## config.mk

```make
export PLATFORM = asap7
export DESIGN_NAME = kestrel_bus_decoder
export DESIGN_NICKNAME = d
export VERILOG_FILES = /design/src/rtl/kestrel_bus_decoder.sv
export SDC_FILE = /design/constraint.sdc
export NUM_CORES = 1
export LEC_CHECK = 0
export ABC_AREA = 1
export BUFFER_PORTS_ARGS = -buffer_cell BUFx2_ASAP7_75t_R
export CORE_MARGIN = 2.5
export CORE_UTILIZATION = 40
export CORNER = TC
export DETAILED_ROUTE_END_ITERATION = 10
export PLACE_DENSITY = 0.79
export SLEW_MARGIN = 40
export SYNTH_ARGS = -nofsm -noshare
export SYNTH_HDL_FRONTEND = slang
export SYNTH_SLANG_ARGS = --single-unit
```

## constraint.sdc

```tcl
# times in ps, capacitances in fF
create_clock -name sys_clk_i -period 495 [get_ports sys_clk_i]
set_input_delay 0 -clock sys_clk_i [delete_from_list [all_inputs] [get_ports sys_clk_i]]
set_output_delay 0 -clock sys_clk_i [all_outputs]
set_load 0.5 [all_outputs]
```

## src/rtl/kestrel_bus_decoder.sv

```systemverilog
// Kestrel data-bus interconnect: one master, NSLAVES address regions, registered
// one-hot slave strobes, a no-ack watchdog and capture of errored accesses.
module kestrel_bus_decoder #(
   parameter int NSLAVES  = 4,
   parameter int SEL_BITS = 2,
   parameter int ADR_W    = 15,
   parameter int DAT_W    = 16,
   parameter int TIMEOUT  = 15,
   parameter int ERRC_W   = 8
) (
   input  logic                      sys_clk_i,
   input  logic                      sys_rst_i,
   input  logic [ADR_W-1:0]          m_adr_i,
   input  logic [DAT_W-1:0]          m_dat_i,
   output logic [DAT_W-1:0]          m_dat_o,
   input  logic                      m_we_i,
   input  logic                      m_cyc_i,
   input  logic                      m_stb_i,
   output logic                      m_ack_o,
   output logic                      m_err_o,
   output logic [ADR_W-SEL_BITS-1:0] s_adr_o,
   output logic [DAT_W-1:0]          s_dat_o,
   output logic                      s_we_o,
   output logic                      s_cyc_o,
   output logic [NSLAVES-1:0]        s_stb_o,
   input  logic [NSLAVES*DAT_W-1:0]  s_dat_i,
   input  logic [NSLAVES-1:0]        s_ack_i,
   output logic [ADR_W-1:0]          err_adr_o,
   output logic [ERRC_W-1:0]         err_cnt_o
);

   localparam int TMR_W = (TIMEOUT > 1) ? $clog2(TIMEOUT) : 1;
   localparam logic [TMR_W-1:0] TMR_LAST = TMR_W'((TIMEOUT > 0) ? TIMEOUT - 1 : 0);

   typedef enum logic [1:0] {ST_IDLE, ST_WAIT, ST_DONE} state_t;

   state_t              r_state;
   logic [SEL_BITS-1:0] r_sel;
   logic [TMR_W-1:0]    r_tmr;
   logic [NSLAVES-1:0]  r_stb;
   logic [DAT_W-1:0]    r_dat;
   logic                r_ack;
   logic                r_err;
   logic [ADR_W-1:0]    r_err_adr;
   logic [ERRC_W-1:0]   r_err_cnt;

   logic [SEL_BITS-1:0] w_region;
   logic                w_mapped;
   logic                w_req;
   logic [NSLAVES-1:0]  w_onehot;
   logic                w_ack_sel;
   logic [DAT_W-1:0]    w_dat_sel;

   assign s_adr_o   = m_adr_i[ADR_W-SEL_BITS-1:0];
   assign s_dat_o   = m_dat_i;
   assign s_we_o    = m_we_i;
   assign s_cyc_o   = m_cyc_i;
   assign s_stb_o   = r_stb;
   assign m_dat_o   = r_dat;
   assign m_ack_o   = r_ack;
   assign m_err_o   = r_err;
   assign err_adr_o = r_err_adr;
   assign err_cnt_o = r_err_cnt;

   assign w_region = m_adr_i[ADR_W-1 -: SEL_BITS];
   assign w_mapped = ({1'b0, w_region} < (SEL_BITS+1)'(NSLAVES));
   assign w_req    = m_cyc_i & m_stb_i;

   // Only the latched slot may complete the access; other acks are masked here.
   always_comb begin
      w_onehot  = '0;
      w_ack_sel = 1'b0;
      w_dat_sel = '0;
      for (int i = 0; i < NSLAVES; i++) begin
         if (w_region == SEL_BITS'(i)) w_onehot[i] = 1'b1;
         if (r_sel == SEL_BITS'(i)) begin
            w_ack_sel = s_ack_i[i];
            w_dat_sel = s_dat_i[i*DAT_W +: DAT_W];
         end
      end
   end

   always_ff @(posedge sys_clk_i or negedge sys_rst_i) begin
      if (!sys_rst_i) begin
         r_state   <= ST_IDLE;
         r_sel     <= '0;
         r_tmr     <= '0;
         r_stb     <= '0;
         r_dat     <= '0;
         r_ack     <= 1'b0;
         r_err     <= 1'b0;
         r_err_adr <= '0;
         r_err_cnt <= '0;
      end else begin
         r_ack <= 1'b0;
         r_err <= 1'b0;
         case (r_state)
            ST_IDLE: begin
               if (w_req) begin
                  if (w_mapped) begin
                     r_sel   <= w_region;
                     r_tmr   <= '0;
                     r_stb   <= w_onehot;
                     r_state <= ST_WAIT;
                  end else begin
                     r_err     <= 1'b1;
                     r_err_adr <= m_adr_i;
                     if (r_err_cnt != '1) r_err_cnt <= r_err_cnt + 1'b1;
                     r_state   <= ST_DONE;
                  end
               end
            end
            ST_WAIT: begin
               // Abort beats ack, ack beats the watchdog.
               if (!m_cyc_i) begin
                  r_stb   <= '0;
                  r_state <= ST_IDLE;
               end else if (w_ack_sel) begin
                  r_dat   <= w_dat_sel;
                  r_ack   <= 1'b1;
                  r_stb   <= '0;
                  r_state <= ST_DONE;
               end else begin
                  r_tmr <= r_tmr + 1'b1;
                  if (TIMEOUT != 0 && r_tmr == TMR_LAST) begin
                     r_err     <= 1'b1;
                     r_stb     <= '0;
                     r_err_adr <= m_adr_i;
                     if (r_err_cnt != '1) r_err_cnt <= r_err_cnt + 1'b1;
                     r_state   <= ST_DONE;
                  end
               end
            end
            ST_DONE: r_state <= ST_IDLE;
            default: r_state <= ST_IDLE;
         endcase
      end
   end

endmodule

```

## asap7_excerpts/config.mk

```make
# From asap7/config.mk (excerpt)
# The design's config.mk overrides what is set with ?=.
export DONT_USE_CELLS          = *x1p*_ASAP7* *xp*_ASAP7*
export DONT_USE_CELLS          += SDF* ICG*
export IO_PLACER_H             ?= M4
export IO_PLACER_V             ?= M5
export MIN_ROUTING_LAYER       ?= M2
export MIN_CLK_ROUTING_LAYER   ?= M4
export MAX_ROUTING_LAYER       ?= M7
```

## asap7_excerpts/tech.lef

```lef
# From asap7/lef/asap7_tech_1x_201209.lef (excerpt)
LAYER M2
  TYPE ROUTING ;
  DIRECTION HORIZONTAL ;
  WIDTH 0.018 ;
  PITCH 0.045 0.036 ;
END M2
LAYER M3
  TYPE ROUTING ;
  DIRECTION VERTICAL ;
  PITCH 0.036 ;
  WIDTH 0.018 ;
END M3
LAYER M4
  TYPE ROUTING ;
  DIRECTION HORIZONTAL ;
  PITCH 0.048 ;
  WIDTH 0.024 ;
END M4
LAYER M5
  TYPE ROUTING ;
  DIRECTION VERTICAL ;
  PITCH 0.048 ;
  WIDTH 0.024 ;
END M5
LAYER M6
  TYPE ROUTING ;
  DIRECTION HORIZONTAL ;
  PITCH 0.064 ;
  WIDTH 0.032 ;
END M6
LAYER M7
  TYPE ROUTING ;
  DIRECTION VERTICAL ;
  PITCH 0.064 ;
  WIDTH 0.032 ;
  TYPE ROUTING ;
  DIRECTION VERTICAL ;
END M7
# From asap7/lef/asap7sc7p5t_28_R_1x_220121a.lef (excerpt)
SITE asap7sc7p5t
  CLASS CORE ;
  SIZE 0.054 BY 0.270 ;
END asap7sc7p5t
```

## asap7_excerpts/setRC.tcl

```tcl
# From asap7/setRC.tcl (excerpt)
# Resistance in kohm and capacitance in fF, per um of wire. Final timing uses extracted values instead.
set_layer_rc -layer M2 -resistance 4.62311E-02 -capacitance 1.84542E-01
set_layer_rc -layer M3 -resistance 3.63251E-02 -capacitance 1.53955E-01
set_layer_rc -layer M4 -resistance 2.03083E-02 -capacitance 1.89434E-01
set_layer_rc -layer M5 -resistance 1.93005E-02 -capacitance 1.71593E-01
set_layer_rc -layer M6 -resistance 1.18619E-02 -capacitance 1.76146E-01
set_layer_rc -layer M7 -resistance 1.25311E-02 -capacitance 1.47030E-01
set_wire_rc -signal -resistance 3.23151E-02 -capacitance 1.73323E-01
set_wire_rc -clock -resistance 5.13971E-02 -capacitance 1.44549E-01
```

## asap7_excerpts/cells.lib

```liberty
/* An excerpt, not the whole library; the values are those that the flow read. It holds, for a
   selection of cell families, the type with the most total area after synthesis of the first run.
   It also covers part of the worst setup path after synthesis of the first run. Delay tables are
   given for some arcs of that path. All files have the units and conditions of the first.
   Everything else is left out. */
/* asap7/lib/NLDM/asap7sc7p5t_INVBUF_RVT_TT_nldm_220122.lib.gz */
library (asap7sc7p5t_INVBUF_RVT_TT_nldm_211120) {
  delay_model : table_lookup;
  capacitive_load_unit (1,ff);
  leakage_power_unit : "1pW";
  time_unit : "1ps";
  voltage_unit : "1V";
  input_threshold_pct_fall : 50;
  input_threshold_pct_rise : 50;
  nom_temperature : 25;
  nom_voltage : 0.7;
  output_threshold_pct_fall : 50;
  output_threshold_pct_rise : 50;
  slew_lower_threshold_pct_fall : 10;
  slew_lower_threshold_pct_rise : 10;
  slew_upper_threshold_pct_fall : 90;
  slew_upper_threshold_pct_rise : 90;
  operating_conditions (PVT_0P7V_25C) {
    process : 1;
    temperature : 25;
    voltage : 0.7;
  }
  lu_table_template (delay_template_7x7_x1) {
    variable_1 : input_net_transition;
    variable_2 : total_output_net_capacitance;
  }
  cell (BUFx2_ASAP7_75t_R) {
    area : 0.0729;
    leakage_power () {
      value : 136.426;
    }
    pin (Y) {
      direction : output;
      function : "A";
      max_capacitance : 92.16;
    }
    pin (A) {
      direction : input;
      capacitance : 0.534279;
    }
  }
  cell (BUFx6f_ASAP7_75t_R) {
    area : 0.1458;
    pin (Y) {
      direction : output;
      function : "A";
      max_capacitance : 184.32;
      timing () {
        related_pin : "A";
        timing_sense : positive_unate;
        timing_type : combinational;
        cell_fall (delay_template_7x7_x1) {
          index_1 ("5, 10, 20, 40, 80, 160, 320");
          index_2 ("2.88, 5.76, 11.52, 23.04, 46.08, 92.16, 184.32");
          values ( \
            "15.8558, 18.1043, 21.8641, 28.5753, 41.4033, 66.7055, 117.228", \
            "17.6858, 19.9362, 23.7036, 30.4251, 43.2495, 68.5685, 119.083", \
            "21.2604, 23.4789, 27.2467, 33.9522, 46.7578, 72.028, 122.543", \
            "27.2737, 29.6023, 33.501, 40.2615, 53.0502, 78.4474, 128.971", \
            "35.5785, 38.1133, 42.1747, 49.1103, 61.9839, 87.2891, 137.748", \
            "46.8189, 49.6562, 54.0969, 61.3466, 74.2953, 99.6163, 150.213", \
            "62.2754, 65.5446, 70.569, 78.3292, 91.6669, 116.761, 167" \
          );
        }
      }
    }
    pin (A) {
      direction : input;
      capacitance : 1.20287;
    }
  }
  cell (INVx1_ASAP7_75t_R) {
    area : 0.04374;
    leakage_power () {
      value : 51.1588;
    }
    pin (Y) {
      direction : output;
      function : "!A";
      max_capacitance : 46.08;
    }
    pin (A) {
      direction : input;
      capacitance : 0.619928;
    }
  }
}
/* asap7/lib/NLDM/asap7sc7p5t_OA_RVT_TT_nldm_211120.lib.gz */
library (asap7sc7p5t_OA_RVT_TT_nldm_211120) {
  cell (OAI21x1_ASAP7_75t_R) {
    area : 0.11664;
    leakage_power () {
      value : 140.085;
    }
    pin (Y) {
      direction : output;
      function : "(!A1 * !A2) + (!B)";
      max_capacitance : 46.08;
    }
    pin (A1) {
      direction : input;
      capacitance : 1.1124;
    }
    pin (A2) {
      direction : input;
      capacitance : 0.952497;
    }
    pin (B) {
      direction : input;
      capacitance : 1.25069;
    }
  }
}
/* asap7/lib/NLDM/asap7sc7p5t_SEQ_RVT_TT_nldm_220123.lib */
library (asap7sc7p5t_SEQ_RVT_TT_nldm_220123) {
  lu_table_template (delay_template_7x7) {
    variable_1 : input_net_transition;
    variable_2 : total_output_net_capacitance;
  }
  cell (DFFASRHQNx1_ASAP7_75t_R) {
    area : 0.37908;
    leakage_power () {
      value : 288.555;
    }
    pin (QN) {
      direction : output;
      function : "IQN";
      max_capacitance : 46.08;
      timing () {
        related_pin : "CLK";
        timing_sense : non_unate;
        timing_type : rising_edge;
        cell_fall (delay_template_7x7) {
          index_1 ("5, 10, 20, 40, 80, 160, 320");
          index_2 ("0.72, 1.44, 2.88, 5.76, 11.52, 23.04, 46.08");
          values ( \
            "52.3163, 58.133, 67.2161, 80.6453, 102.26, 141.037, 216.121", \
            "54.0278, 59.8579, 68.9454, 82.3745, 103.994, 142.767, 217.848", \
            "57.3852, 63.2169, 72.3062, 85.7377, 107.359, 146.133, 221.215", \
            "63.0432, 68.8819, 77.9739, 91.4094, 113.046, 151.79, 226.828", \
            "71.2421, 77.1001, 86.1947, 99.6339, 121.274, 160.028, 235.072", \
            "82.509, 88.3227, 97.4044, 110.844, 132.466, 171.227, 246.26", \
            "97.6352, 103.419, 112.47, 125.896, 147.549, 186.348, 261.403" \
          );
        }
      }
    }
    pin (CLK) {
      direction : input;
      capacitance : 0.462899;
    }
    pin (D) {
      direction : input;
      capacitance : 0.561679;
    }
    pin (RESETN) {
      direction : input;
      capacitance : 0.73979;
    }
    pin (SETN) {
      direction : input;
      capacitance : 1.07945;
    }
    ff (IQN,IQNN) {
      clear : "!SETN";
      clocked_on : "CLK";
      next_state : "!D";
      preset : "!RESETN";
    }
  }
}
/* asap7/lib/NLDM/asap7sc7p5t_SIMPLE_RVT_TT_nldm_211120.lib.gz */
library (asap7sc7p5t_SIMPLE_RVT_TT_nldm_211120) {
  lu_table_template (delay_template_7x7_x1) {
    variable_1 : input_net_transition;
    variable_2 : total_output_net_capacitance;
  }
  cell (NAND2x1_ASAP7_75t_R) {
    area : 0.08748;
    leakage_power () {
      value : 91.2355;
    }
    pin (Y) {
      direction : output;
      function : "(!A) + (!B)";
      max_capacitance : 46.08;
    }
    pin (A) {
      direction : input;
      capacitance : 0.990183;
    }
    pin (B) {
      direction : input;
      capacitance : 0.990331;
    }
  }
  cell (NOR2x1_ASAP7_75t_R) {
    area : 0.08748;
    pin (Y) {
      direction : output;
      function : "(!A * !B)";
      max_capacitance : 46.08;
      timing () {
        related_pin : "A";
        timing_sense : negative_unate;
        timing_type : combinational;
        cell_fall (delay_template_7x7_x1) {
          index_1 ("5, 10, 20, 40, 80, 160, 320");
          index_2 ("0.72, 1.44, 2.88, 5.76, 11.52, 23.04, 46.08");
          values ( \
            "8.83461, 11.2902, 16.0554, 25.5098, 44.2262, 81.657, 156.35", \
            "10.4794, 12.9493, 17.715, 27.2421, 45.9406, 83.2895, 157.99", \
            "13.661, 16.4268, 21.2972, 30.6636, 49.3392, 86.7716, 161.498", \
            "18.1092, 21.9899, 28.065, 37.7846, 56.781, 93.8669, 168.34", \
            "24.4864, 29.4085, 37.7984, 50.833, 71.2877, 108.57, 182.611", \
            "33.0952, 39.8485, 51.2644, 69.1063, 96.1583, 137.733, 211.773", \
            "45.3213, 54.3711, 69.6452, 93.8672, 130.264, 186.34, 269.013" \
          );
        }
      }
    }
    pin (A) {
      direction : input;
      capacitance : 1.00136;
    }
    pin (B) {
      direction : input;
      capacitance : 1.01718;
    }
  }
}
```

* Word level (Yosys, flattened, before mapping)
Index checks and enable logic that the tools add are counted.
** Cells by class
- Add/sub/neg operators :: 2
- Bitwise operators :: 2
- Eq/ne operators :: 13
- Reductions and logical operators :: 11
- Multiplexer cells :: 33
** Operator list (number)
- two-way mux 16 bit :: 4
- two-way mux 4 bit :: 7
- one-hot mux 4 bit (2 select lines) :: 2
- two-way mux 1 bit :: 15
- adder 8 x 1 -> 8 bit, second input constant :: 1
- == test 2 bit, second input constant :: 4
- two-way mux 2 bit :: 4
- != test 8 bit, second input constant :: 1
- AND reduction 4 bit :: 2
- == test 2 x 1 -> 1 bit, second input constant :: 3
- logical NOT 2 bit :: 3
- != test 2 bit, second input constant :: 3
- AND reduction 3 bit :: 2
- AND reduction 5 bit :: 1
- adder 4 x 1 -> 4 bit, second input constant :: 1
- == test 4 bit, second input constant :: 1
- != test 4 bit, second input constant :: 1
- one-hot mux 2 bit (2 select lines) :: 1
- AND reduction 2 bit :: 2
- nonzero test 2 bit :: 1
- bitwise AND 1 bit :: 1
- inverter 1 bit :: 1
** Word-level totals
- Logic and storage cells :: 70
- Output and inout port bits :: 76
- Input bits :: 104
- Register bits after elaboration :: 53

* Logic depth before layout (Yosys ltp)
Gate-level depths: netlist of the first run.
- Word-level depth :: 8
- Gate-level depth with buffers :: 10
- Mapped depth without buffers :: 9

* Worst setup path before layout of the first run
OpenSTA, ideal clock, no wires.
- Kind :: flip-flop to flip-flop
- Start :: register r_sel[0]
- End :: register r_err_adr[10] (netlist: err_adr_o[10])
- Cell stages (with the launch flop) :: 9
- Setup slack :: 215.8 ps
- Buffers on the path :: 3
- Clock period less this slack :: 279.2 ps
- Data arrival time :: 252.3 ps
- Setup time :: 26.9 ps
- Data required time :: 468.1 ps
- Path through :: DFFASRHQNx1 -> BUFx6f -> NOR3x1 -> NOR2x1 -> NAND3x2 -> NOR2x2 -> BUFx12f -> BUFx6f -> OAI21x1
** On the way
- Cells in the longest elaborated chain, start to end :: 7
- Elaborated cells on any way between the ends :: 10
- Those cells by class :: eq/ne (3); mux (4); bitwise (1); reduce/logical (2)
** RTL lines
- start, declared :: line 38 : logic [SEL_BITS-1:0] r_sel;
- start signal, assigned :: line 101 : r_sel <= w_region;
- logical NOT 2 bit :: line 76 : if (r_sel == SEL_BITS'(i)) begin
- two-way mux 1 bit (3 in series) :: line 76
- two-way mux 1 bit (*) :: line 76
- inverter 1 bit (no line) (*)
- AND reduction 4 bit (no line) (*)
- end signal, assigned :: line 107 : r_err_adr <= m_adr_i;
- end signal, assigned :: line 128 : r_err_adr <= m_adr_i;
- end, declared :: line 44 : logic [ADR_W-1:0] r_err_adr;
Every way passes the cells marked *; elsewhere a longest branch is shown, timed or not.
A chain may end at the register's enable or synchronous reset.

* Final worst setup path of the first run
- Start :: register r_sel[0]
- End :: register r_dat[11] (netlist: m_dat_o[11])
** On the way
- Cells in the longest elaborated chain, start to end :: 6
- Elaborated cells on any way between the ends :: 13
- Those cells by class :: eq/ne (3); mux (8); reduce/logical (2)
** RTL lines
- logical NOT 2 bit :: line 76
- two-way mux 1 bit (4 in series) :: line 76
- AND reduction 3 bit (no line)
- end signal, assigned :: line 119 : r_dat <= w_dat_sel;
- end, declared :: line 41 : logic [DAT_W-1:0] r_dat;
Several ways; a longest one is shown, not always the timed one.

* The excerpt's cells in the synthesized netlist of the first run
** Instances and area
- DFFASRHQNx1 :: number 53, area of all instances 20.091 um^2
- BUFx2 :: number 37, area of all instances 2.697 um^2
- OAI21x1 :: number 23, area of all instances 2.683 um^2
- INVx1 :: number 57, area of all instances 2.493 um^2
- NAND2x1 :: number 28, area of all instances 2.449 um^2
- NOR2x1 :: number 28, area of all instances 2.449 um^2
- BUFx6f :: number 7, area of all instances 1.021 um^2
- other types (27) :: number 151, area of all instances 17.744 um^2
- all cells :: number 384, area of all instances 51.628 um^2

* Cell delays on the worst setup path before layout of the first run
OpenSTA, ideal clock, no wires.
** Start of the path
- Kind :: flip-flop to flip-flop
- Clock arrival at the launching flip-flop :: 0.0 ps
** Arcs
- DFFASRHQNx1 :: arc CLK->QN, edges rise->fall, input transition 0.0 ps, fanout 3, load capacitance 6.18 fF, cell delay 80.5 ps
- BUFx6f :: arc A->Y, edges fall->fall, input transition 59.0 ps, fanout 10, load capacitance 8.40 fF, cell delay 35.5 ps
- NOR3x1 :: arc B->Y, edges fall->rise, input transition 16.0 ps, fanout 1, load capacitance 0.96 fF, cell delay 15.2 ps
- NOR2x1 :: arc A->Y, edges rise->fall, input transition 18.2 ps, fanout 1, load capacitance 2.48 fF, cell delay 19.3 ps
- NAND3x2 :: arc B->Y, edges fall->rise, input transition 23.4 ps, fanout 3, load capacitance 4.02 fF, cell delay 24.5 ps
- NOR2x2 :: arc B->Y, edges rise->fall, input transition 31.1 ps, fanout 2, load capacitance 2.97 fF, cell delay 17.8 ps
- BUFx12f :: arc A->Y, edges fall->fall, input transition 18.8 ps, fanout 10, load capacitance 12.67 fF, cell delay 24.0 ps
- BUFx6f :: arc A->Y, edges fall->fall, input transition 13.0 ps, fanout 10, load capacitance 9.13 fF, cell delay 23.2 ps
- OAI21x1 :: arc A2->Y, edges fall->rise, input transition 15.1 ps, fanout 1, load capacitance 0.56 fF, cell delay 12.3 ps
** At the end point
- Data arrival time :: 252.3 ps
- Data required time :: 468.1 ps
- Setup slack :: 215.8 ps

==> results of run 1 <==
-- cells by family (layout without fill, tap and decap cells) --
group                     Yosys count  count (layout)  share of synthesized area, %
and+or+nand+nor                   112             112                         23.50
buffers and inverters             112             304                         14.63
AOI/OAI and AO/OA                 100             100                         21.01
DFF                                53              53                         38.92
xor gates and xnor gates            6               6                         1.864
other                               1              53                       0.08472
-- layout by cell type (no fill, tap or decap) --
cell type	instances
AND2x2	3
AND3x1	5
AND4x1	2
AO21x1	24
AO21x2	12
AO22x1	17
AOI21x1	4
BUFx2	229
BUFx3	4
BUFx4	5
BUFx6f	1
BUFx8	1
DFFASRHQNx1	53
INVx1	57
INVx2	4
INVx3	2
INVx4	1
NAND2x1	28
NAND2x2	6
NAND3x1	11
NAND3x2	2
NOR2x1	28
NOR2x2	5
NOR3x1	6
OA211x2	1
OA21x2	17
OA22x2	1
OAI21x1	23
OAI22x1	1
OR2x2	1
OR3x1	14
OR3x2	1
TIEHIx1	53
XNOR2x2	1
XOR2x2	5
-- metrics by stage --
step / hold WS, ps / instances / area, sq um
after floorplan: -21.16 / 436 / 53.90
after global placement: 0.01042 / 618 / 62.59
after detailed placement: 0.01042 / 618 / 62.61
after CTS: 0.01042 / 705 / 69.20
after global routing: 0.01338 / 710 / 69.58
final: -1.030 / 710 / 69.58
-- cell usage after synthesis (all sizes together) --
library cell / number
INV: 64
DFFASRHQN: 53
BUF: 48
AO21: 36
NAND2: 34
NOR2: 33
OAI21: 23
AO22: 17
OA21: 17
OR3: 15
NAND3: 13
NOR3: 6
AND3: 5
XOR2: 5
AOI21: 4
AND2: 3
AND4: 2
OA211: 1
OA22: 1
OAI22: 1
OR2: 1
TIEHI: 1
XNOR2: 1
-- sequential cells by signal (all words and copies together) (netlist names) --
name and count:
m_dat_o 16, err_adr_o 15, err_cnt_o 8, r_tmr 4, s_stb_o 4, r_sel 2, r_state 2, m_ack_o 1
m_err_o 1
-- critical path: stages, from the launching register on --
cell and delay (ps):
DFFASRHQNx1 113, BUFx3 51, NOR2x2 28, NAND2x1 20, NAND2x2 16, BUFx2 23, NOR2x2 14, NOR2x2 63
OAI21x1 25, BUFx2 27, OAI21x1 8, BUFx2 23
-- report_power, final --
group	switching [mW]	leakage, nW	internal (mW)
clock network	0.0401	0.904	0.0273
registers	0.0263	9.06	0.142
logic	0.0946	42.0	0.119
total	0.161	52.0	0.288
-- repair_timing --
action                    in CTS  in global routing
hold buffers                  80                  5
hold endpoints to repair      90                 17
resized for setup              0                  0
-- how the worst min path moves through the flow --
stage                         to  cells after the start
floorplan           err_adr_o[0]                      0
global route          s_dat_o[1]                      0
global placement      s_dat_o[0]                      0
detailed placement    s_dat_o[0]                      0
finish                r_state[0]                      5
CTS                   s_dat_o[0]                      0
-- layout make-up --
class | instances | share of cell area, %
sequential | 53 | 28.88
inverter | 64 | 4.254
tie | 53 | 3.332
clock buffer | 7 | 1.090
timing repair buffer | 233 | 24.60
multi-input combinational | 218 | 34.41
tap | 82 | 3.437
-- per-layer routing --
metal	global-route usage (%)	up-vias	wire, microns
M2	10.70	2217	420
M3	14.60	273	741
M7	0	-	0
M1	-	1633	-
M5	4.952	10	217
M4	1.926	159	109
M6	0.06770	4	0
==> results by group, run 1 <==
STA
  – Total Neg Setup Slack: 0 ps
  – Max Transition Viols Final: 0
  – Slew HR: 48.56%
  – Layout Skew: 5.681 ps
  – Final min period: 432.4 ps
  – RSZ-0062 raised after global routing: no
  – Slew at the pin closest to its max-slew limit: 164.6 ps
  – Fmax: 2313 MHz
  – Hold WS: -1.030 ps
  – Fin worst setup slack: 62.60 ps
  – Final-report hold violation count: 1
  – Setup Viol. Count Final: 0
  – Fin crit share: 87.35%

Outcome
  – Failing checks: negative hold slack
  – Outcome: complete, but fails checks

Synthesis
  – Post-Synthesis Mean Instance Area: 0.1344 sq um
  – Dominant cell type by area after synthesis: DFFASRHQNx1
  – Synth Warn #: 1
  – Sequential fraction of the synthesis area: 38.92%
  – Cells after synthesis: 384
  – Mapped cell area: 51.63 sq um
  – Main area contributors after synthesis: DFFASRHQNx1 (39%), BUFx2 (5.2%), OAI21x1 (5.2%)
  – Register bit count reported by yosys: 53
  – Area share of the largest cell type after synthesis: 38.92%
  – Yosys cell types: 34

Placement
  – Pre-CTS WS: 114.7 ps
  – Input/output buffers: 145
  – Detailed Place HPWL: 1173 microns
  – RePlAce Congestion: 0.5429

Clocking
  – CTS tree: done
  – Setup bufs post-CTS: 0
  – Clock buffer count from CTS: 5
  – H-tree depth: 2
  – Clock-pin slew on the worst setup and hold paths: 31 ps
  – Clk buf depth: 2
  – Clk Latency, worst-skew pair: 61 ps
  – Clk sinks: 53
  – Root Driver: BUFx4

Pwr
  – VDD IR max: 5.694 mV
  – Leak pwr: 52.01 nW
  – P per Cell Area: 6449 nW/um^2
  – Pwr Total: 448.7 uW

Routing
  – Drt pass-1 iters: 4
  – Wire length per cell: 2.097 microns
  – Detailed Route WL: 1489 microns
  – ANT nets after route: 0
  – DRC viols: 0
  – DR iter-0 viols: 103
  – Via count: 4296
  – Vias per std cell: 6.051

GRT
  – First-pass GRT wire length: 2230 microns
  – GRT Util Overall: 6.596%
  – Gr ovfl total: 0
  – Vias in the first global route: 4186
  – Largest net degree at the start of global routing: 54

Critical path
  – Critical path launch point type: register
  – CP Data Arrival Time: 480 ps
  – Req. time, crit path: 543 ps
  – Crit path capture: m_dat_o[11]
  – Reg-to-reg endpoint: m_dat_o[11]
  – CP Max Fanout: 33
  – Reg2Reg Setup Slack: 63 ps
  – Setup CP Type: reg2reg
  – Crit path capture type: register
  – Worst R2R Path Depth: 11
  – Reg2reg start: r_sel[0]
  – Crit. Startpoint: r_sel[0]

Floorplan
  – Die height: 16.36 microns
  – I/O pin count: 180
  – Rows: 41
  – Core ar.: 124.9 sq um
  – Die width: 16.36 microns
  – Die ar.: 267.7 sq um
  – Initial core utilization: 41.32%

Layout
  – Layout Area Growth over Synthesis: 34.76%
  – N_diodes: 0
  – Ratio of cells with drive above 1 in the final layout: 48.09%
  – Filler cells: 666
  – Final Util: 55.69%
  – Reg area: 20.09 sq um
  – Final Net Count: 732
  – Area occupied by multi-input gates: 23.94 sq um

Hold path
  – Hold Crit Class: in2reg
  – HP Start: s_ack_i[0]

Flow run
  – Max Cap Viol: 0
Note: power is estimated with default switching activity, not from simulation.
==> run 2, diff against run 1 <==
--- a/config.mk
+++ b/config.mk
@@ -5,13 +5,13 @@
 export SDC_FILE = /design/constraint.sdc
 export NUM_CORES = 1
 export LEC_CHECK = 0
-export ABC_AREA = 1
 export BUFFER_PORTS_ARGS = -buffer_cell BUFx2_ASAP7_75t_R
-export CORE_MARGIN = 2.5
+export CAP_MARGIN = 10
+export CORE_MARGIN = 1
 export CORE_UTILIZATION = 40
 export CORNER = TC
 export DETAILED_ROUTE_END_ITERATION = 10
-export PLACE_DENSITY = 0.79
+export PLACE_DENSITY = 0.8
 export SLEW_MARGIN = 40
 export SYNTH_ARGS = -nofsm -noshare
 export SYNTH_HDL_FRONTEND = slang
==> results by group, run 2 <==
Routing
  – DRC viols: 0 (unchanged)
  – Detailed Route WL: 1139 microns (-24%)
  – Drt pass-1 iters: 4 (unchanged)
  – DR iter-0 viols: 61 (-41%)
  – ANT nets after route: 0 (unchanged)
  – Vias per std cell: 5.847 (-3.4%)
  – Via count: 4245 (-1.2%)
  – Wire length per cell: 1.569 microns (-25%)

Placement
  – Placed Cells: 617 (-0.16%)
  – Input/output buffers: 145 (unchanged)
  – Detailed Place HPWL: 839.3 microns (-28%)
  – RePlAce Congestion: 0.5639 (+3.9%)

Layout
  – Post-route insts no fill: 726 (+2.3%)
  – Filler cells: 588 (-12%)
  – Final Net Count: 749 (+2.3%)
  – Max reg flops: 16 (unchanged)
  – Ratio of cells with drive above 1 in the final layout: 50.93% (+2.8 points)
  – N_diodes: 0 (unchanged)
  – Commonest non-fill, non-tap cells in the layout: BUFx2 (244), INVx1 (86), DFFASRHQNx1 (53), TIEHIx1 (53), NAND2x1 (34)
  – Most common cell after layout, fill and taps aside: BUFx2
  – Layout Area Growth over Synthesis: 40.50%

Clocking
  – Clock-pin slew on the worst setup and hold paths: 31 ps (about the same)
  – Clk Latency, worst-skew pair: 60 ps (about the same)
  – Clk buf depth: 2 (unchanged)
  – Root Driver: BUFx4
  – H-tree depth: 2 (unchanged)
  – Clk sinks: 53 (unchanged)
  – Clock buffer count from CTS: 5 (unchanged)
  – CTS tree: done

Synthesis
  – Post-Synthesis Mean Instance Area: 0.1242 sq um (-7.6%)
  – Asr flop ratio synth: 100.0% (unchanged)
  – Synth cell count leaders: INVx1 (86), DFFASRHQNx1 (53), BUFx2 (43), NAND2x1 (34), OA211x2 (33)
  – Post-synthesis compound-gate area fraction: 22.36% (+1.3 points)
  – Register bit count reported by yosys: 53 (unchanged)
  – Mapped cell area: 48.32 sq um (-6.4%)
  – XOR/XNOR share of the synthesized area: 1.388% (-0.48 points)
  – Dominant cell type by area after synthesis: DFFASRHQNx1
  – Largest family of logic cells by synthesized area: compound AO/OA/AOI/OAI gates
  – Main synth FF type: DFFASRHQNx1
  – Synth Warn #: 1 (unchanged)
  – Cells after synthesis: 389 (+1.3%)
  – Adder-Cell Fraction of Synth Area: 0% (unchanged)
  – Most common cell in the synthesized netlist: INVx1
  – Main area contributors after synthesis: DFFASRHQNx1 (42%), OA211x2 (8.0%), INVx1 (7.8%)
  – Sequential fraction of the synthesis area: 41.58% (+2.7 points)
  – Area share of the largest cell type after synthesis: 41.58% (+2.7 points)
  – Yosys cell types: 27 (-21%)
  – Post-synthesis simple-gate area fraction: 18.32% (-5.2 points)

STA
  – RSZ-0062 raised after global routing: no
  – Total Neg Setup Slack: 0 ps (unchanged)
  – Max Transition Viols Final: 0 (unchanged)
  – Slew at the pin closest to its max-slew limit: 189.5 ps (+24.89 ps)
  – Hold WS: 0.01052 ps (+1.041 ps)
  – Slew HR: 40.79% (-7.8 points)
  – Setup Viol. Count Final: 0 (unchanged)
  – Layout Skew: 4.693 ps (-0.9881 ps)
  – Final-report hold violation count: 0 (-1)
  – Final min period: 379.3 ps (-53.09 ps)
  – Fmax: 2636 MHz (+14%)
  – Fin crit share: 76.63% (-11 points)

GRT
  – Largest net degree at the start of global routing: 65 (+20%)
  – First-pass GRT wire length: 1854 microns (-17%)
  – GR peak layer: M3
  – M4 Usage GRT: 3.254% (+1.3 points)
  – Gr ovfl total: 0 (unchanged)
  – GRT Util Overall: 8.285% (+1.7 points)
  – GR M2 Demand/Resource: 16.58% (+5.9 points)
  – Routing usage on M3: 17.43% (+2.8 points)
  – Vias in the first global route: 4216 (+0.72%)

Pwr
  – VDD IR max: 2.694 mV (-53%)
  – P per Cell Area: 6066 nW/um^2 (-6.0%)
  – Leak pwr: 48.71 nW (-6.4%)

Critical path
  – CP Data Arrival Time: 436 ps (-44 ps)
  – CP Max Fanout: 25 (-24%)
  – Critical path launch point type: register
  – Worst R2R Path Depth: 6 (-5)
  – Reg-to-reg endpoint: err_adr_o[0]
  – Reg2Reg Setup Slack: 116 ps (+53 ps)
  – Req. time, crit path: 552 ps (+9 ps)
  – Reg2reg start: r_sel[0]
  – Crit. Startpoint: r_sel[0]
  – Crit path capture type: register
  – Setup CP Type: reg2reg

Floorplan
  – Die ar.: 168.7 sq um (-37%)
  – Core ar.: 118.4 sq um (-5.2%)
  – I/O pin count: 180 (unchanged)
  – Initial core utilization: 40.81% (-0.51 points)
  – Rows: 40 (-2.4%)
  – Die height: 12.99 microns (-21%)
  – Die width: 12.99 microns (-21%)

Hold path
  – HP Start: m_dat_i[14]
  – Hold path depth: 0 (-5)
  – Worst hold endpoint: s_dat_o[14]
  – Hold Crit Class: in2out

Outcome
  – Outcome: completed

Flow run
  – Max Cap Viol: 0 (unchanged)
## run 2: changes by cell type in the layout (fill, tap and decap cells not counted), moves of 11 or more
cell	delta
INVx1	+29
AO22x1	-17
OA211x2	+32
AO21x2	-12
NOR2x1	-24
AND2x2	+19
BUFx2	+15
NAND3x1	-11
## run 2: cell type report
class | count | area (sq um) | share of cell area, %
clock inverter | 3 | 0.2624 | 0.3866
sequential | 53 | 20.09 | 29.60
inverter | 90 | 3.995 | 5.885
tap | 80 | 2.333 | 3.436
multi-input combinational | 195 | 20.32 | 29.94
timing repair buffer | 247 | 18.05 | 26.59
clock buffer | 5 | 0.5103 | 0.7517
tie | 53 | 2.318 | 3.415
## run 2: cell families after synthesis
family,after synthesis
AOI/OAI and AO/OA,93
DFF,53
xor gates and xnor gates,4
buffers and inverters,140
other,1
and+or+nand+nor,98
## run 2: worst max-delay path: stages, from the launching register on
cell and delay (ps):
DFFASRHQNx1 109, INVx2 56, AO211x2 40, AO211x2 64, INVx2 48, AO21x1 32
BUFx2 19
## run 2: worst max path at each step
stage,end,slack (ps)
global route,m_dat_o[15],97
detailed placement,m_dat_o[0],120
global placement,m_dat_o[13],129
finish,err_adr_o[0],116
CTS,m_dat_o[4],117
floorplan,m_dat_o[0],226
## run 2: timing repair
action                                 CTS  global route
endpoints found under the hold margin   92            21
hold buffers                            99             2
gates resized for setup                  0             0
setup buffers                            0             0
## run 2: power breakdown
part / internal (mW) / total [mW] / switching (mW) / leakage, nW
registers: 0.141 / 0.167 / 0.0267 / 8.84
clock network: 0.0216 / 0.0641 / 0.0425 / 0.904
logic: 0.101 / 0.180 / 0.0793 / 39.0
## run 2: per-stage QoR
step	power [mW]	cell area (sq um)	setup WS (ps)	util (%)
after floorplan	0.2814	50.59	226.1	-
after global placement	0.3270	59.72	129.5	50.44
after detailed placement	0.3294	59.73	119.9	50.46
after CTS	0.4123	67.72	117.4	57.20
after global routing	0.4286	67.88	96.66	57.34
final	0.4118	67.88	115.7	57.34
## run 2: metal layers
layer	routed length (microns)	vias to the layer above
M7	0	-
M6	0	0
M5	64	10
M4	147	97
M3	553	308
M2	371	2166
M1	-	1664
==> run 3, diff against run 2 <==
--- a/config.mk
+++ b/config.mk
@@ -11,7 +11,7 @@
 export CORE_UTILIZATION = 40
 export CORNER = TC
 export DETAILED_ROUTE_END_ITERATION = 10
-export PLACE_DENSITY = 0.8
+export PLACE_DENSITY = 0.83
 export SLEW_MARGIN = 40
 export SYNTH_ARGS = -nofsm -noshare
 export SYNTH_HDL_FRONTEND = slang
==> constraint.sdc (replaced) <==
# times in ps, capacitances in fF
create_clock -name sys_clk_i -period 330 [get_ports sys_clk_i]
set_input_delay 0 -clock sys_clk_i [delete_from_list [all_inputs] [get_ports sys_clk_i]]
set_output_delay 0 -clock sys_clk_i [all_outputs]
set_load 0.5 [all_outputs]
==> results by group, run 3 (same netlist as run 2, synthesis figures left out) <==
Outcome
  – Outcome: completed

GRT
  – First-pass GRT wire length: 1900 microns (+2.5%)
  – GRT Util Overall: 8.547% (+0.26 points)
  – Routing usage on M3: 18.01% (+0.58 points)
  – GR peak layer: M3
  – Largest net degree at the start of global routing: 65 (unchanged)
  – Gr ovfl total: 0 (unchanged)
  – GR M2 Demand/Resource: 16.86% (+0.28 points)
  – Vias in the first global route: 4233 (+0.40%)
  – M4 Usage GRT: 3.398% (+0.14 points)

Clocking
  – CTS tree: done
  – Clk sinks: 53 (unchanged)
  – H-tree depth: 2 (unchanged)
  – Clock buffer count from CTS: 5 (unchanged)
  – Clk buf depth: 2 (unchanged)
  – Root Driver: BUFx4
  – Clock-pin slew on the worst setup and hold paths: 28 ps (-4 ps)
  – Gates resized, CTS repair: 0 (unchanged)
  – Clk Latency, worst-skew pair: 58 ps (-2 ps)

STA
  – Setup Viol. Count Final: 0 (unchanged)
  – Total Neg Setup Slack: 0 ps (unchanged)
  – Hold WS: 0.01058 ps (+0.00005950 ps)
  – Final min period: 319.5 ps (-59.77 ps)
  – Slew HR: 48.32% (+7.5 points)
  – Layout Skew: 3.894 ps (-0.7985 ps)
  – Final-report hold violation count: 0 (unchanged)
  – RSZ-0062 raised after global routing: no
  – Fin crit share: 96.83% (+20 points)
  – Max Transition Viols Final: 0 (unchanged)
  – Fmax: 3130 MHz (+19%)
  – Slew at the pin closest to its max-slew limit: 165.4 ps (-24.10 ps)

Critical path
  – Setup CP Type: reg2reg
  – Crit path capture type: register
  – Critical path launch point type: register
  – Req. time, crit path: 372 ps (-180 ps)
  – Reg2Reg Setup Slack: 10 ps (-105 ps)
  – CP Max Fanout: 31 (+24%)
  – CP Data Arrival Time: 362 ps (-74 ps)

Layout
  – Commonest non-fill, non-tap cells in the layout: BUFx2 (245), INVx1 (86), DFFASRHQNx1 (53), TIEHIx1 (53), NAND2x1 (34)
  – Layout Area Growth over Synthesis: 43.24%
  – Ratio of cells with drive above 1 in the final layout: 51.68% (+0.75 points)
  – N_diodes: 0 (unchanged)
  – Final Net Count: 759 (+1.3%)
  – Max reg flops: 16 (unchanged)
  – Filler cells: 566 (-3.7%)
  – Most common cell after layout, fill and taps aside: BUFx2

Placement
  – Input/output buffers: 145 (unchanged)
  – RePlAce Congestion: 0.5694 (+0.98%)
  – Detailed Place HPWL: 872.2 microns (+3.9%)

Floorplan
  – Die ar.: 168.7 sq um (unchanged)
  – Initial core utilization: 40.81% (unchanged)
  – Die height: 12.99 microns (unchanged)
  – Core ar.: 118.4 sq um (unchanged)
  – Rows: 40 (unchanged)
  – Die width: 12.99 microns (unchanged)
  – I/O pin count: 180 (unchanged)

Routing
  – DR iter-0 viols: 84 (+38%)
  – Via count: 4320 (+1.8%)
  – Drt pass-1 iters: 2 (-2)
  – Vias per std cell: 5.870 (+0.38%)
  – Detailed Route WL: 1186 microns (+4.1%)
  – Wire length per cell: 1.611 microns (+2.7%)
  – DRC viols: 0 (unchanged)
  – ANT nets after route: 0 (unchanged)

Pwr
  – Clock Power Share: 14.5% (-1.1 points)
  – Internal: 413.9 uW (+57%)
  – Sequential group share of total power: 38.5% (-2.2 points)
  – P per Cell Area: 9177 nW/um^2 (+51%)
  – VDD IR max: 3.794 mV (+41%)
  – Switching Share: 34.82% (-1.2 points)
  – Pwr Total: 635.2 uW (+54%)
  – Leak pwr: 51.02 nW (+4.8%)
  – Switch Pwr: 221.2 uW (+49%)
  – Part of the power in combinational logic: 47.0% (+3.2 points)

Flow run
  – Max Cap Viol: 0 (unchanged)

Hold path
  – Hold Crit Class: in2out
run 3: timing repair:
item                                    4_1_cts  5_1_grt
hold buffers                                 99        1
endpoints found under the setup margin        0       12
endpoints found under the hold margin        92       23
setup buffers                                 0        1
run 3: cell type report:
type                            instances  area [sq um]  area share [%]
Clock buffer                            7        0.6561          0.9480
Clock inverter                          1       0.08748          0.1264
Inverter                               90         3.995           5.772
Multi-Input combinational cell        195         20.32           29.37
Sequential cell                        53         20.09           29.03
Tap cell                               80         2.333           3.371
Tie cell                               53         2.318           3.349
Timing Repair Buffer                  257         19.41           28.04
run 3: power groups by stage:
stage	registers, mW	clock network (mW)	logic, mW
2_1_floorplan	0.244	0	0.179
3_3_place_gp	0.248	0	0.247
3_5_place_dp	0.249	0	0.252
4_1_cts	0.244	0.0942	0.285
5_1_grt	0.247	0.0989	0.314
6_report	0.244	0.0923	0.299
run 3: final timing paths:
kind | startpoint | to | depth (start not counted)
worst max register to register | r_sel[1] | m_dat_o[13] | 9
max in group asynchronous | sys_rst_i | m_err_o | 4
worst max-delay path | r_sel[1] | m_dat_o[13] | 9
worst min-delay path | m_dat_i[9] | s_dat_o[9] | 0
min in group asynchronous | sys_rst_i | m_dat_o[3] | 4
worst min register to register | m_dat_o[6] | m_dat_o[6] | 1
run 3: worst max-delay path: stages, from the launching register on:
cell and delay (ps):
DFFASRHQNx1 70, BUFx3 32, BUFx16f 28, BUFx16f 31, NAND2x1 11, OA211x2 35, BUFx2 20, OR3x1 34
OAI21x1 10, BUFx2 22
run 3: stage by stage:
stage	instances	cell area [sq um]	setup slack [ps]	utilization, %
floorplan	441	50.59	61.07	-
global placement	625	60.42	37.62	51.03
detailed placement	625	60.43	27.74	51.05
CTS	732	68.39	3.179	57.77
global route	736	69.21	4.968	58.46
finish	736	69.21	10.46	58.46
run 3: per-layer routing:
metal | share of wire [%] | routed length (microns)
M2 | 32 | 378
M3 | 49 | 585
M4 | 12 | 147
M5 | 6.2 | 74
M6 | 0 | 0
M7 | 0 | 0
